==> src/rtl/alu_iterative_pkg.sv <==
// Shared types and encodings for the iterative integer execute unit
// (base ALU plus M-extension multiply/divide).
package alu_iterative_pkg;

  typedef enum logic [4:0] {
    ALU_FUNC_ADD,
    ALU_FUNC_SUB,
    ALU_FUNC_SLL,
    ALU_FUNC_SLT,
    ALU_FUNC_SLTU,
    ALU_FUNC_XOR,
    ALU_FUNC_SRL,
    ALU_FUNC_SRA,
    ALU_FUNC_OR,
    ALU_FUNC_AND,
    ALU_FUNC_SEQ,
    ALU_FUNC_MUL,
    ALU_FUNC_MULH,
    ALU_FUNC_MULHSU,
    ALU_FUNC_MULHU,
    ALU_FUNC_DIV,
    ALU_FUNC_DIVU,
    ALU_FUNC_REM,
    ALU_FUNC_REMU
  } alu_func_t;

  typedef enum logic [1:0] {
    IDLE,
    MUL,
    DIV,
    DONE
  } alu_state_t;

  localparam logic [6:0] OPC_OP     = 7'b0110011;
  localparam logic [6:0] OPC_OP_IMM = 7'b0010011;
  localparam logic [6:0] OPC_BRANCH = 7'b1100011;
  localparam logic [6:0] OPC_JALR   = 7'b1100111;

  localparam logic [6:0] FUNCT7_BASE   = 7'b0000000;
  localparam logic [6:0] FUNCT7_ALT    = 7'b0100000;
  localparam logic [6:0] FUNCT7_MULDIV = 7'b0000001;

  localparam logic [2:0] FUNCT3_MUL    = 3'b000;
  localparam logic [2:0] FUNCT3_MULH   = 3'b001;
  localparam logic [2:0] FUNCT3_MULHSU = 3'b010;
  localparam logic [2:0] FUNCT3_MULHU  = 3'b011;
  localparam logic [2:0] FUNCT3_DIV    = 3'b100;
  localparam logic [2:0] FUNCT3_DIVU   = 3'b101;
  localparam logic [2:0] FUNCT3_REM    = 3'b110;
  localparam logic [2:0] FUNCT3_REMU   = 3'b111;

  function automatic logic is_mul(input alu_func_t f);
    return (f == ALU_FUNC_MUL) || (f == ALU_FUNC_MULH) ||
           (f == ALU_FUNC_MULHSU) || (f == ALU_FUNC_MULHU);
  endfunction

  function automatic logic is_div(input alu_func_t f);
    return (f == ALU_FUNC_DIV) || (f == ALU_FUNC_DIVU) ||
           (f == ALU_FUNC_REM) || (f == ALU_FUNC_REMU);
  endfunction

endpackage

==> src/rtl/alu_iterative_decode_alu_m.sv <==
// Combinational decode of opcode/funct3/funct7 into an ALU function and an
// illegal flag; MULDIV encodings are only recognised when ENABLE_M != 0.
module decode_alu_m
  import alu_iterative_pkg::*;
#(
  parameter int XLEN     = 32,
  parameter int ENABLE_M = 1
) (
  input  logic [6:0] opcode_i,
  input  logic [2:0] funct3_i,
  input  logic [6:0] funct7_i,
  output alu_func_t  func_o,
  output logic       illegal_o
);

  logic [6:0] f7_shift;

  always_comb begin
    func_o    = ALU_FUNC_ADD;
    illegal_o = 1'b0;
    // On RV64 the low funct7 bit of an immediate shift is shamt[5].
    f7_shift  = (XLEN == 64) ? {funct7_i[6:1], 1'b0} : funct7_i;

    case (opcode_i)
      OPC_OP: begin
        if (funct7_i == FUNCT7_BASE) begin
          case (funct3_i)
            3'b000:  func_o = ALU_FUNC_ADD;
            3'b001:  func_o = ALU_FUNC_SLL;
            3'b010:  func_o = ALU_FUNC_SLT;
            3'b011:  func_o = ALU_FUNC_SLTU;
            3'b100:  func_o = ALU_FUNC_XOR;
            3'b101:  func_o = ALU_FUNC_SRL;
            3'b110:  func_o = ALU_FUNC_OR;
            default: func_o = ALU_FUNC_AND;
          endcase
        end else if (funct7_i == FUNCT7_ALT) begin
          case (funct3_i)
            3'b000:  func_o = ALU_FUNC_SUB;
            3'b101:  func_o = ALU_FUNC_SRA;
            default: illegal_o = 1'b1;
          endcase
        end else if ((funct7_i == FUNCT7_MULDIV) && (ENABLE_M != 0)) begin
          case (funct3_i)
            FUNCT3_MUL:    func_o = ALU_FUNC_MUL;
            FUNCT3_MULH:   func_o = ALU_FUNC_MULH;
            FUNCT3_MULHSU: func_o = ALU_FUNC_MULHSU;
            FUNCT3_MULHU:  func_o = ALU_FUNC_MULHU;
            FUNCT3_DIV:    func_o = ALU_FUNC_DIV;
            FUNCT3_DIVU:   func_o = ALU_FUNC_DIVU;
            FUNCT3_REM:    func_o = ALU_FUNC_REM;
            default:       func_o = ALU_FUNC_REMU;
          endcase
        end else begin
          illegal_o = 1'b1;
        end
      end
      OPC_OP_IMM: begin
        case (funct3_i)
          3'b000: func_o = ALU_FUNC_ADD;
          3'b010: func_o = ALU_FUNC_SLT;
          3'b011: func_o = ALU_FUNC_SLTU;
          3'b100: func_o = ALU_FUNC_XOR;
          3'b110: func_o = ALU_FUNC_OR;
          3'b111: func_o = ALU_FUNC_AND;
          3'b001: begin
            if (f7_shift == FUNCT7_BASE) func_o = ALU_FUNC_SLL;
            else                         illegal_o = 1'b1;
          end
          default: begin
            if (f7_shift == FUNCT7_BASE)     func_o = ALU_FUNC_SRL;
            else if (f7_shift == FUNCT7_ALT) func_o = ALU_FUNC_SRA;
            else                             illegal_o = 1'b1;
          end
        endcase
      end
      OPC_BRANCH: begin
        case (funct3_i)
          3'b000, 3'b001: func_o = ALU_FUNC_SEQ;
          3'b100, 3'b101: func_o = ALU_FUNC_SLT;
          3'b110, 3'b111: func_o = ALU_FUNC_SLTU;
          default:        illegal_o = 1'b1;
        endcase
      end
      OPC_JALR: begin
        if (funct3_i == 3'b000) func_o = ALU_FUNC_ADD;
        else                    illegal_o = 1'b1;
      end
      default: illegal_o = 1'b1;
    endcase
  end

endmodule

==> src/rtl/alu_iterative.sv <==
// Handshaked execute unit: single-cycle base ALU ops, XLEN-cycle shift-add
// multiply and XLEN-cycle restoring divide, one operation in flight.
module alu_iterative
  import alu_iterative_pkg::*;
#(
  parameter int XLEN     = 32,
  parameter int ENABLE_M = 1
) (
  input  logic            clk,
  input  logic            reset,
  input  logic            in_valid,
  output logic            in_ready,
  input  logic [6:0]      opcode,
  input  logic [2:0]      funct3,
  input  logic [6:0]      funct7,
  input  logic [XLEN-1:0] a,
  input  logic [XLEN-1:0] b,
  output logic            out_valid,
  input  logic            out_ready,
  output logic [XLEN-1:0] result,
  output logic            illegal
);

  localparam int SHW   = $clog2(XLEN);
  localparam int CNT_W = $clog2(XLEN + 1);
  localparam logic [XLEN-1:0] XMIN = {1'b1, {(XLEN-1){1'b0}}};
  localparam logic [XLEN-1:0] ONES = {XLEN{1'b1}};

  alu_state_t        state_q, state_d;
  logic [CNT_W-1:0]  cnt_q, cnt_d;
  logic [XLEN-1:0]   result_q, result_d;
  logic              illegal_q, illegal_d;
  // acc holds {hi, lo} of the product, or {remainder, dividend/quotient}.
  logic [2*XLEN-1:0] acc_q, acc_d;
  logic [XLEN-1:0]   opd_q, opd_d;
  alu_func_t         func_q, func_d;
  logic              neg_q, neg_d, rneg_q, rneg_d;

  alu_func_t         dec_func;
  logic              dec_illegal;
  logic              a_sgn, b_sgn;
  logic [XLEN-1:0]   mag_a, mag_b;

  logic [XLEN:0]     mul_sum;
  logic [2*XLEN-1:0] mul_next, mul_fin;
  logic [XLEN:0]     div_shift, div_diff;
  logic [2*XLEN-1:0] div_next;
  logic [XLEN-1:0]   div_quo, div_rem;

  decode_alu_m #(
    .XLEN     (XLEN),
    .ENABLE_M (ENABLE_M)
  ) u_decode (
    .opcode_i  (opcode),
    .funct3_i  (funct3),
    .funct7_i  (funct7),
    .func_o    (dec_func),
    .illegal_o (dec_illegal)
  );

  function automatic logic [XLEN-1:0] alu_basic(input alu_func_t f,
                                                input logic [XLEN-1:0] x,
                                                input logic [XLEN-1:0] y);
    logic [SHW-1:0] sh;
    sh = y[SHW-1:0];
    case (f)
      ALU_FUNC_ADD:  return x + y;
      ALU_FUNC_SUB:  return x - y;
      ALU_FUNC_SLL:  return x << sh;
      ALU_FUNC_SLT:  return {{(XLEN-1){1'b0}}, ($signed(x) < $signed(y))};
      ALU_FUNC_SLTU: return {{(XLEN-1){1'b0}}, (x < y)};
      ALU_FUNC_XOR:  return x ^ y;
      ALU_FUNC_SRL:  return x >> sh;
      ALU_FUNC_SRA:  return $unsigned($signed(x) >>> sh);
      ALU_FUNC_OR:   return x | y;
      ALU_FUNC_AND:  return x & y;
      ALU_FUNC_SEQ:  return {{(XLEN-1){1'b0}}, (x == y)};
      default:       return '0;
    endcase
  endfunction

  function automatic logic [XLEN-1:0] magnitude(input logic [XLEN-1:0] v,
                                                input logic sgn);
    return (sgn && v[XLEN-1]) ? -v : v;
  endfunction

  always_comb begin
    a_sgn = (dec_func == ALU_FUNC_MUL) || (dec_func == ALU_FUNC_MULH) ||
            (dec_func == ALU_FUNC_MULHSU) || (dec_func == ALU_FUNC_DIV) ||
            (dec_func == ALU_FUNC_REM);
    b_sgn = (dec_func == ALU_FUNC_MUL) || (dec_func == ALU_FUNC_MULH) ||
            (dec_func == ALU_FUNC_DIV) || (dec_func == ALU_FUNC_REM);
    mag_a = magnitude(a, a_sgn);
    mag_b = magnitude(b, b_sgn);
  end

  // One shift-add / one restoring-subtract step per cycle.
  always_comb begin
    mul_sum   = {1'b0, acc_q[2*XLEN-1:XLEN]} + (acc_q[0] ? {1'b0, opd_q} : '0);
    mul_next  = {mul_sum, acc_q[XLEN-1:1]};
    mul_fin   = neg_q ? -mul_next : mul_next;
    div_shift = {acc_q[2*XLEN-1:XLEN], acc_q[XLEN-1]};
    div_diff  = div_shift - {1'b0, opd_q};
    div_next  = div_diff[XLEN] ? {div_shift[XLEN-1:0], acc_q[XLEN-2:0], 1'b0}
                               : {div_diff[XLEN-1:0],  acc_q[XLEN-2:0], 1'b1};
    div_quo   = neg_q  ? -div_next[XLEN-1:0]      : div_next[XLEN-1:0];
    div_rem   = rneg_q ? -div_next[2*XLEN-1:XLEN] : div_next[2*XLEN-1:XLEN];
  end

  always_comb begin
    state_d   = state_q;
    cnt_d     = cnt_q;
    result_d  = result_q;
    illegal_d = illegal_q;
    acc_d     = acc_q;
    opd_d     = opd_q;
    func_d    = func_q;
    neg_d     = neg_q;
    rneg_d    = rneg_q;

    case (state_q)
      IDLE: begin
        if (in_valid) begin
          func_d    = dec_func;
          illegal_d = dec_illegal;
          state_d   = DONE;
          if (dec_illegal) begin
            result_d = '0;
          end else if (is_mul(dec_func)) begin
            acc_d   = {{XLEN{1'b0}}, mag_b};
            opd_d   = mag_a;
            neg_d   = (a_sgn & a[XLEN-1]) ^ (b_sgn & b[XLEN-1]);
            cnt_d   = CNT_W'(XLEN);
            state_d = MUL;
          end else if (is_div(dec_func)) begin
            if (b == '0) begin
              result_d = ((dec_func == ALU_FUNC_DIV) || (dec_func == ALU_FUNC_DIVU)) ? ONES : a;
            end else if (a_sgn && (a == XMIN) && (b == ONES)) begin
              result_d = (dec_func == ALU_FUNC_DIV) ? XMIN : '0;
            end else begin
              acc_d   = {{XLEN{1'b0}}, mag_a};
              opd_d   = mag_b;
              neg_d   = a_sgn & (a[XLEN-1] ^ b[XLEN-1]);
              rneg_d  = a_sgn & a[XLEN-1];
              cnt_d   = CNT_W'(XLEN);
              state_d = DIV;
            end
          end else begin
            result_d = alu_basic(dec_func, a, b);
          end
        end
      end
      MUL: begin
        acc_d = mul_next;
        cnt_d = cnt_q - CNT_W'(1);
        if (cnt_q == CNT_W'(1)) begin
          result_d = (func_q == ALU_FUNC_MUL) ? mul_fin[XLEN-1:0] : mul_fin[2*XLEN-1:XLEN];
          state_d  = DONE;
        end
      end
      DIV: begin
        acc_d = div_next;
        cnt_d = cnt_q - CNT_W'(1);
        if (cnt_q == CNT_W'(1)) begin
          result_d = ((func_q == ALU_FUNC_DIV) || (func_q == ALU_FUNC_DIVU)) ? div_quo : div_rem;
          state_d  = DONE;
        end
      end
      default: begin
        if (out_ready) state_d = IDLE;
      end
    endcase
  end

  always_ff @(posedge clk) begin
    if (reset) begin
      state_q   <= IDLE;
      cnt_q     <= '0;
      result_q  <= '0;
      illegal_q <= 1'b0;
    end else begin
      state_q   <= state_d;
      cnt_q     <= cnt_d;
      result_q  <= result_d;
      illegal_q <= illegal_d;
    end
  end

  always_ff @(posedge clk) begin
    acc_q  <= acc_d;
    opd_q  <= opd_d;
    func_q <= func_d;
    neg_q  <= neg_d;
    rneg_q <= rneg_d;
  end

  assign in_ready  = (state_q == IDLE);
  assign out_valid = (state_q == DONE);
  assign result    = result_q;
  assign illegal   = illegal_q;

endmodule

==> config.mk <==
export PLATFORM = asap7
export DESIGN_NAME = alu_iterative
export DESIGN_NICKNAME = d
export VERILOG_FILES = /design/src/rtl/alu_iterative_pkg.sv /design/src/rtl/alu_iterative_decode_alu_m.sv /design/src/rtl/alu_iterative.sv
export SDC_FILE = /design/constraint.sdc
export NUM_CORES = 1
export LEC_CHECK = 0
export BUFFER_PORTS_ARGS = -buffer_cell BUFx2_ASAP7_75t_R
export CAP_MARGIN = 5
export CORE_UTILIZATION = 60
export CORNER = WC
export CTS_CLUSTER_DIAMETER = 20
export DETAILED_ROUTE_END_ITERATION = 16
export PLACE_DENSITY_LB_ADDON = 0.08
export SYNTH_ARGS = -nofsm -noshare
export SYNTH_HDL_FRONTEND = slang
export SYNTH_SLANG_ARGS = --single-unit
==> constraint.sdc <==
# times in ps, capacitances in fF
create_clock -name clk -period 1690 [get_ports clk]
set_input_delay 0 -clock clk [delete_from_list [all_inputs] [get_ports clk]]
set_output_delay 0 -clock clk [all_outputs]
set_load 2 [all_outputs]
==> results.cfg, run 1 <==
[status]
outcome = finished, final reports clean

[run]
drv_cap = 0

[finish]
syn_to_final_growth_pct = 0.146
utilization_pct = 60.6
drive_gt1_share_pct = 44.3
antenna_cells = 0
finalNetCount = 4179

[power]
vdd_drop_max_mv = 2.10
power.density_nw_per_um2 = 2800
pwr-share-clk_pct = 8.5
p_int_uw = 702
power.switching_uw = 610
p_leak_nw = 5570
pwr-share-comb_pct = 76.4
p_sw_share_pct = 46.3
seq_power_share_pct = 15.0

[cts]
cts-root-buf = BUFx8
cts_buffers = 17
cts.path.max_buffers = 2
cts_sinks = 144
cts-htree-levels = 4
cts_tree = done
clk_latency_ps = 120
path_clk_slew_ps = 21

[setup_path]
rr_worst_depth = 18
critical_path.max_fanout = 28
cp.depth = 18
path_cells = INVx1, AND2x2, FAx1, MAJx2, MAJx2, AO21x1, AO211x2, AOI211x1, BUFx2, XNOR2x2, BUFx2, AO221x1, OA211x2, AND5x1, AO211x2, OA211x2, AO221x1, OA211x2
cpPeakStageDelay_ps = 130
crit_slowest_cell = DFFHQNx1
cp-end-kind = register
ff2ff_setup_slack_ps = 384
arrival_ps = 1399
crit_top_cell = OA211x2
cp_top_family = compound AO/OA/AOI/OAI gates
worst-path-buf-inv = 3
critPathKind = reg -> reg
cp-start-kind = register
worst_ep_required_time_ps = 1784

[route]
wl_per_cell_um = 3.40
drtIter0Drc = 1278
dr.pass1.iters = 4
wirelength_um = 14800
drc = 0
drtAntennaViolNets = 0
vias = 42130
via_per_inst = 9.66

[floorplan]
start_util_pct = 60.5
die_w_um = 30.0
dieArea_um2 = 900
core_area_um2 = 778
chipHeight_um = 30.0
rows = 103
pin_count = 120

[placed_design]
place_congestion = 0.749
dp_hpwl_um = 11700
port-buffer-count = 119

[sta]
maxSlewHeadroom_pct = 10.5
tightest_slew_ps = 286
skew_ps = 10.6
max_freq_ghz = 0.766
finalHoldViolations = 0
maxSlewViolCount = 0
min_period_ps = 1306
setup_tns_ps = 0
setup_violations = 0
rsz0062_at_grt = no
fin_crit_sh_pct = 77.3

[global_routing]
overflow = 0
grtUsageTotal_pct = 19.0
grt_pass1_vias = 35088
grt_pass1_wl_um = 21100
grt_max_degree = 111

[yosys]
ys.flop_type = DFFHQNx1
synth_area_um2 = 471
yosysSeqAreaShare_pct = 8.92
syn_area_per_cell_um2 = 0.110
ys_async_sr_fraction_pct = 0
synth_warnings = 1
synth_nets = 4383
syn-instance-count = 4293
ys_ff_latch = 144
synth_cell_types = 41

[min_path]
hold_path_depth = 4
worstHoldPathType = in -> reg
## cells in the mapped netlist, drive strengths merged, types with 2 or more instances
cell / count / share of area (%)
AO21: 415 / 7.7
BUF: 407 / 6.3
OA21: 361 / 7.8
XNOR2: 297 / 10
AND2: 288 / 5.4
NAND2: 288 / 5.4
INV: 253 / 2.4
OA211: 241 / 6.0
AND3: 197 / 3.7
OR3: 177 / 3.3
NOR2: 154 / 2.9
DFFHQN: 144 / 8.9
OR2: 123 / 2.3
OAI21: 101 / 2.5
XOR2: 100 / 3.4
AOI21: 92 / 2.3
AO221: 79 / 2.4
MAJ: 77 / 2.1
AND4: 75 / 1.6
AO32: 56 / 1.4
OR4: 43 / 0.93
OAI22: 39 / 1.2
AO22: 37 / 1.0
OA22: 32 / 0.99
NAND3: 26 / 0.89
AND5: 25 / 0.62
AO31: 25 / 1.2
AOI211: 23 / 0.85
OR5: 22 / 0.55
NOR3: 19 / 0.65
OA31: 19 / 0.88
AOI221: 15 / 0.65
AO211: 12 / 0.59
AOI22: 10 / 0.31
OA33: 7 / 0.22
OA222: 6 / 0.22
FA: 5 / 0.22
AO222: 2 / 0.074
## state kept, by name, indices dropped and copies added, names as in the netlist
name     flops
func_q       5
illegal      1
cnt_q        6
state_q      2
result      32
acc_q       64
rneg_q       1
opd_q       32
neg_q        1
## placed cells by master (no fill, tap or decap), drive strengths merged
cell     count
NOR2       154
AO211       12
AND3       197
FA           5
OR3        177
AND2       288
AOI22       10
OA33         7
AO32        56
INV        259
AO22        37
AOI211      23
OA21       361
OA211      241
NOR3        19
AOI221      15
XNOR2      297
BUF        205
OAI21      101
OR4         43
OA31        19
OA222        6
OAI22       39
OR2        123
AND4        75
CKINVDC      5
AND5        25
AO222        2
AOI21       92
AO31        25
NAND3       26
XOR2       100
OR5         22
MAJ         77
OA221        1
NAND2      288
DFFHQN     144
AO221       79
AO21       415
OA22        32
## area by class of cell
| type | count | area, um2 |
|---|---|---|
| clock buffers | 21 | 6.50 |
| inverters | 253 | 11.1 |
| flip-flops and latches | 144 | 42.1 |
| clock inverters | 11 | 2.29 |
| well taps | 258 | 7.52 |
| repair buffers | 184 | 13.9 |
| multi-input cells | 3489 | 388 |
| fillers | 4658 | 307 |
## worst min-delay path, cell delays in order
cell and delay (ps):
BUFx2 45, XNOR2x2 47, AOI21x1 15, OA21x2 35
## cells by family after synthesis
group | share of synthesized area (%)
adders and majority gates | 2.36
AOI/OAI and AO/OA | 38.5
buffers and inverters | 8.67
DFF | 8.92
and+or+nand+nor | 28.1
xor gates and xnor gates | 13.5
## path summary, 6_finish.rpt
path | from | endpoint
worst min-delay path | a[28] | opd_q[28]
worst max-delay path | opd_q[0] | result[27]
worst min register to register | result[18] | result[18]
worst max register to register | opd_q[0] | result[27]
## per-layer routing
metal | wire length [um] | global-route usage [%] | vias up | part of all wire (%)
M3 | 7310 | 39.7 | 3583 | 49
M5 | 724 | 6.03 | 15 | 4.9
M6 | 5 | 0.0344 | 10 | 0.034
M7 | 51 | 0.563 | - | 0.34
M1 | - | - | 15044 | -
M2 | 4930 | 41.9 | 23045 | 33
M4 | 1820 | 4.08 | 433 | 12
## power groups by stage
stage / clock network [mW] / registers (mW) / logic, mW
after floorplan: 0 / 0.154 / 0.908
after global placement: 0 / 0.200 / 0.986
after detailed placement: 0 / 0.200 / 0.986
after CTS: 0.113 / 0.197 / 0.992
after global routing: 0.116 / 0.201 / 1.04
final: 0.113 / 0.198 / 1.01
## metrics by stage
| stage | hold slack (ps) | cells | power [mW] | setup WS, ps | cell area, um2 |
|---|---|---|---|---|---|
| finish | 8.04 | 4360 | 1.32 | 384 | 471 |
| global route | 7.13 | 4360 | 1.36 | 355 | 471 |
| CTS | 1.00 | 4360 | 1.30 | 406 | 471 |
| detailed placement | 55.1 | 4315 | 1.19 | 408 | 462 |
| global placement | 54.5 | 4315 | 1.19 | 423 | 462 |
| floorplan | 30.7 | 4293 | 1.06 | 460 | 471 |
## timing repair
item,CTS,global route
hold endpoints to repair,16,0
hold buffers,13,0
gates resized for setup,0,0
setup buffers,0,0
(Power assumes the default switching activity.)
==> run 2, diff against run 1 <==
==> constraint.sdc (replaced) <==
# times in ps, capacitances in fF
create_clock -name clk -period 1350 [get_ports clk]
set_input_delay 0 -clock clk [delete_from_list [all_inputs] [get_ports clk]]
set_output_delay 0 -clock clk [all_outputs]
set_load 2 [all_outputs]
==> results.cfg, run 2 (synthesis results as in run 1) <==
[power]
vdd_drop_max_mv = 2.54
power.density_nw_per_um2 = 3490
p_leak_nw = 5590
fin_total_pwr_mw = 1.64

[route]
via_per_inst = 9.67
drtAntennaViolNets = 0
dr.pass1.iters = 5
drtIter0Drc = 1190
drc = 0
vias = 42270
wirelength_um = 15000
wl_per_cell_um = 3.42

[placed_design]
port-buffer-count = 119
place_ws_ps = 173
dpl_cell_area_um2 = 462
dp_hpwl_um = 11900
place_congestion = 0.741

[cts]
path_clk_slew_ps = 20
clk_latency_ps = 120
cts-root-buf = BUFx8
cts_sinks = 144
ctsResizeCount = 0
cts_buffers = 17
cts_tree = done
cts-htree-levels = 4
cts.path.max_buffers = 2

[setup_path]
crit_top_cell = OA211x2
critPathKind = reg -> reg
cp.depth = 15
arrival_ps = 1293
rr_worst_depth = 15
path_cells = INVx1, AO22x1, AO32x1, AO21x1, AO211x2, AOI211x1, BUFx2, XNOR2x2, AND4x1, OA211x2, AND5x1, AO211x2, OA211x2, AO221x1, OA211x2
ff2ff_setup_slack_ps = 149
critical_path.max_fanout = 30
cp_top_family = compound AO/OA/AOI/OAI gates
cp-start-kind = register
worstSetupEndpoint = result[27]
worstSetupStartpoint = acc_q[38]
crit_slowest_cell = DFFHQNx1
cp-end-kind = register
worst_ep_required_time_ps = 1442
regToRegStartpoint = acc_q[38]
worst-path-buf-inv = 2
reg2reg_to = result[27]
cpPeakStageDelay_ps = 151

[min_path]
hold_start = b[30]
worstHoldPathType = in -> reg

[finish]
largest_register_ffs = 64
regMostFlops = acc_q
fin_area_um2 = 471
seq_area_um2 = 42.1
drive_gt1_share_pct = 44.5
multi_input_area_um2 = 388
n_fill_cell = 4714
antenna_cells = 0
layout_commonest_cell = AO21x1
finalNetCount = 4190
syn_to_final_growth_pct = 0.102
layout_common_cells = AO21x1 (412), OA21x2 (361), XNOR2x2 (297)

[status]
outcome = finished, final reports clean

[sta]
setup_tns_ps = 0
setup_violations = 0
hold_ws_ps = 7.93
maxSlewHeadroom_pct = 15.7
min_period_ps = 1201
rsz0062_at_grt = no
finalHoldViolations = 0
max_freq_ghz = 0.832
fin_ws_ps = 149
skew_ps = 11.4
fin_crit_sh_pct = 89.0
tightest_slew_ps = 270
maxSlewViolCount = 0

[run]
drv_cap = 0

[global_routing]
grt_pass1_vias = 35047
grtUsageTotal_pct = 19.1
overflow = 0
grt_pass1_wl_um = 21200
grt_max_degree = 83

[floorplan]
rows = 103
die_w_um = 30.0
dieArea_um2 = 900
start_util_pct = 60.5
pin_count = 120
chipHeight_um = 30.0
core_area_um2 = 778
[run 2: cell count changes in the layout (fill, tap and decap cells not counted)]
cell | before | now
INVx5 | 2 | 1
BUFx2 | 165 | 181
BUFx10 | 1 | 4
INVx3 | 1 | 4
CKINVDCx8 | 1 | 0
CKINVDCx6p67 | 2 | 0
BUFx4f | 1 | 0
CKINVDCx5p33 | 2 | 0
BUFx3 | 12 | 9
BUFx6f | 1 | 3
INVx6 | 3 | 0
[run 2: area by class of cell]
type,instances,share of cell area [%]
Multi-Input combinational cell,3489,82.3
Inverter,253,2.36
Sequential cell,144,8.93
Timing Repair Buffer,195,3.15
Tap cell,258,1.60
Clock inverter,5,0.0835
Clock buffer,27,1.55
[run 2: worst min-delay path by stage]
stage	slack, ps	to	cells after the start
after floorplan	31	cnt_q[5]	2
after global placement	49	cnt_q[5]	2
after detailed placement	49	cnt_q[5]	2
after CTS	0.6	opd_q[30]	5
after global routing	6	opd_q[30]	5
final	8	opd_q[30]	5
[run 2: power by group]
part	switching [mW]	total, mW	leakage [nW]	internal [mW]
logic	0.629	1.26	4980	0.621
clock network	0.0475	0.139	163	0.0911
registers	0.0771	0.250	449	0.172
[run 2: routing by layer]
metal | GRT usage (%) | vias to the layer above | wire (um)
M3 | 40.7 | 3576 | 7470
M4 | 3.35 | 414 | 1830
M7 | 0.118 | - | 10
M5 | 5.88 | 8 | 719
M2 | 42.2 | 23203 | 4910
M6 | 0.117 | 4 | 12
M1 | - | 15065 | -
[run 2: worst reg2reg max path, delay by kind of cell (launching register included)]
kind | cells | stage delay [ps]
AOI/OAI and AO/OA | 10 | 523
xor gates and xnor gates | 1 | 132
buffers and inverters | 2 | 153
DFF | 1 | 151
and+or+nand+nor | 2 | 215
[run 2: through the flow]
stage / utilization (%) / std cells
3_3_place_gp: 59.5 / 4325
4_1_cts: 60.6 / 4371
5_1_grt: 60.6 / 4371
3_5_place_dp: 59.5 / 4325
2_1_floorplan: - / 4293
6_report: 60.6 / 4371
[run 2: repair_timing]
action,in CTS,in global routing
endpoints found under the hold margin,15,0
endpoints found under the setup margin,0,0
hold buffers,14,0
setup buffers,0,0
==> run 3, diff against run 2 <==
--- a/config.mk
+++ b/config.mk
@@ -6,8 +6,10 @@
 export NUM_CORES = 1
 export LEC_CHECK = 0
 export BUFFER_PORTS_ARGS = -buffer_cell BUFx2_ASAP7_75t_R
-export CAP_MARGIN = 5
-export CORE_UTILIZATION = 60
+export CAP_MARGIN = 40
+export CELL_PAD_IN_SITES_DETAIL_PLACEMENT = 1
+export CELL_PAD_IN_SITES_GLOBAL_PLACEMENT = 1
+export CORE_UTILIZATION = 50
 export CORNER = WC
 export CTS_CLUSTER_DIAMETER = 20
 export DETAILED_ROUTE_END_ITERATION = 16
==> results.cfg, run 3 (synthesis results as in run 1) <==
[cts]
ctsResizeCount = 0
cts_tree = done
cts_sinks = 144
cts-htree-levels = 4
path_clk_slew_ps = 21
cts_hold_buffers = 16
cts_buffers = 17
cts.path.max_buffers = 2
cts_setup_buffers = 0
cts-root-buf = BUFx8
clk_latency_ps = 122

[setup_path]
regToRegStartpoint = acc_q[39]
critPathKind = reg -> reg
worst-path-buf-inv = 1
cp-end-kind = register
worst_ep_required_time_ps = 1446
ff2ff_setup_slack_ps = 127
critical_path.max_fanout = 24
cp-start-kind = register
cp_top_family = compound AO/OA/AOI/OAI gates
path_cells = INVx1, OA211x2, OAI21x1, AOI21x1, AO211x2, AOI211x1, XNOR2x2, OR2x2, AND4x1, AND5x1, AO211x2, OA211x2, AO221x1, OA211x2
cpPeakStageDelay_ps = 165
crit_top_cell = OA211x2
reg2reg_to = result[27]
rr_worst_depth = 14
arrival_ps = 1319
crit_slowest_cell = DFFHQNx1

[min_path]
min_to = func_q[3]
worstHoldPathType = in -> reg
hold_path_depth = 5
hold_start = in_valid

[power]
seq_power_share_pct = 15.0
p_leak_nw = 5620
pwr-share-clk_pct = 8.9
vdd_drop_max_mv = 1.46
fin_total_pwr_mw = 1.67
power.density_nw_per_um2 = 3520
power.switching_uw = 774
p_sw_share_pct = 46.5
p_int_uw = 887
pwr-share-comb_pct = 76.1

[global_routing]
grtUsageTotal_pct = 17.5
overflow = 0
grt_pass1_vias = 36540
grt_max_degree = 84
grt_pass1_wl_um = 22900

[sta]
finalHoldViolations = 0
max_freq_ghz = 0.818
skew_ps = 10.7
setup_violations = 0
tightest_slew_ps = 256
fin_crit_sh_pct = 90.6
maxSlewViolCount = 0
hold_ws_ps = 9.95
min_period_ps = 1223
maxSlewHeadroom_pct = 19.9
rsz0062_at_grt = no
setup_tns_ps = 0

[placed_design]
port-buffer-count = 119
place_congestion = 0.712
dp_hpwl_um = 13000

[finish]
layout_common_cells = AO21x1 (412), OA21x2 (361), XNOR2x2 (297)
largest_register_ffs = 64
syn_to_final_growth_pct = 0.567
antenna_cells = 0
finalNetCount = 4191
layout_commonest_cell = AO21x1
regMostFlops = acc_q
n_fill_cell = 6989
drive_gt1_share_pct = 44.5

[route]
wl_per_cell_um = 3.71
drtAntennaViolNets = 0
vias = 42290
drc = 0
drtIter0Drc = 1107
via_per_inst = 9.62
wirelength_um = 16300
dr.pass1.iters = 5

[floorplan]
die_w_um = 32.7
dieArea_um2 = 1070
chipHeight_um = 32.7
core_area_um2 = 934
pin_count = 120
start_util_pct = 50.4
rows = 113

[run]
drv_cap = 0

[status]
outcome = finished, final reports clean
## run 3: cell types whose count changed in the layout (fill, tap and decap cells not counted)
cell and change:
BUFx3 +4, INVx5 +1, INVx6 +5, INVx1 -1
BUFx10 -4, INVx3 -3, INVx2 +1, CKINVDCx5p33 +2
BUFx2 -9, BUFx24 +2, CKINVDCx6p67 +1, BUFx5 +2
## run 3: layout make-up
type,instances,area (um2),area share (%)
Clock buffer,21,7.06,1.49
Sequential cell,144,42.1,8.89
Inverter,253,11.1,2.35
Clock inverter,11,1.85,0.391
Multi-Input combinational cell,3489,388,82.0
Timing Repair Buffer,196,15.0,3.18
Tap cell,283,8.25,1.74
## run 3: metal layers
| layer | up-vias | global-route usage (%) | routed length, um |
|---|---|---|---|
| M6 | 2 | 0.0230 | 2 |
| M5 | 2 | 5.08 | 705 |
| M1 | 15067 | - | - |
| M4 | 342 | 2.56 | 1410 |
| M3 | 2835 | 38.5 | 8380 |
| M7 | - | 0.0983 | 10 |
| M2 | 24042 | 38.1 | 5790 |
## run 3: power by group through the flow
stage / Sequential (mW) / Clock, mW / Combinational, mW
2_1_floorplan: 0.192 / 0 / 1.14
3_3_place_gp: 0.252 / 0 / 1.24
3_5_place_dp: 0.252 / 0 / 1.24
4_1_cts: 0.249 / 0.150 / 1.25
5_1_grt: 0.254 / 0.153 / 1.31
6_report: 0.250 / 0.149 / 1.27
## run 3: how the worst max path moves through the flow
stage,slack (ps),to,depth (start not counted),start
4_1_cts,147,result[27],14,acc_q[39]
6_report,127,result[27],14,acc_q[39]
3_5_place_dp,149,result[27],14,acc_q[39]
5_1_grt,101,result[27],14,acc_q[39]
2_1_floorplan,120,result[26],23,acc_q[0]
3_3_place_gp,164,result[27],14,acc_q[39]
## run 3: worst register-to-register path, stage delays in order (launching register included)
cell	delay, ps
DFFHQNx1	165
INVx1	105
OA211x2	94
OAI21x1	23
AOI21x1	29
AO211x2	63
AOI211x1	71
XNOR2x2	127
OR2x2	77
AND4x1	103
AND5x1	149
AO211x2	78
OA211x2	39
AO221x1	40
OA211x2	40
## run 3: through the flow
step,worst slack (ps),util (%),instance area [um2],std cells
finish,127,50.7,473,4397
global route,101,50.7,473,4397
CTS,147,50.7,473,4397
global placement,164,49.6,463,4349
detailed placement,149,49.6,463,4349
floorplan,120,-,471,4293
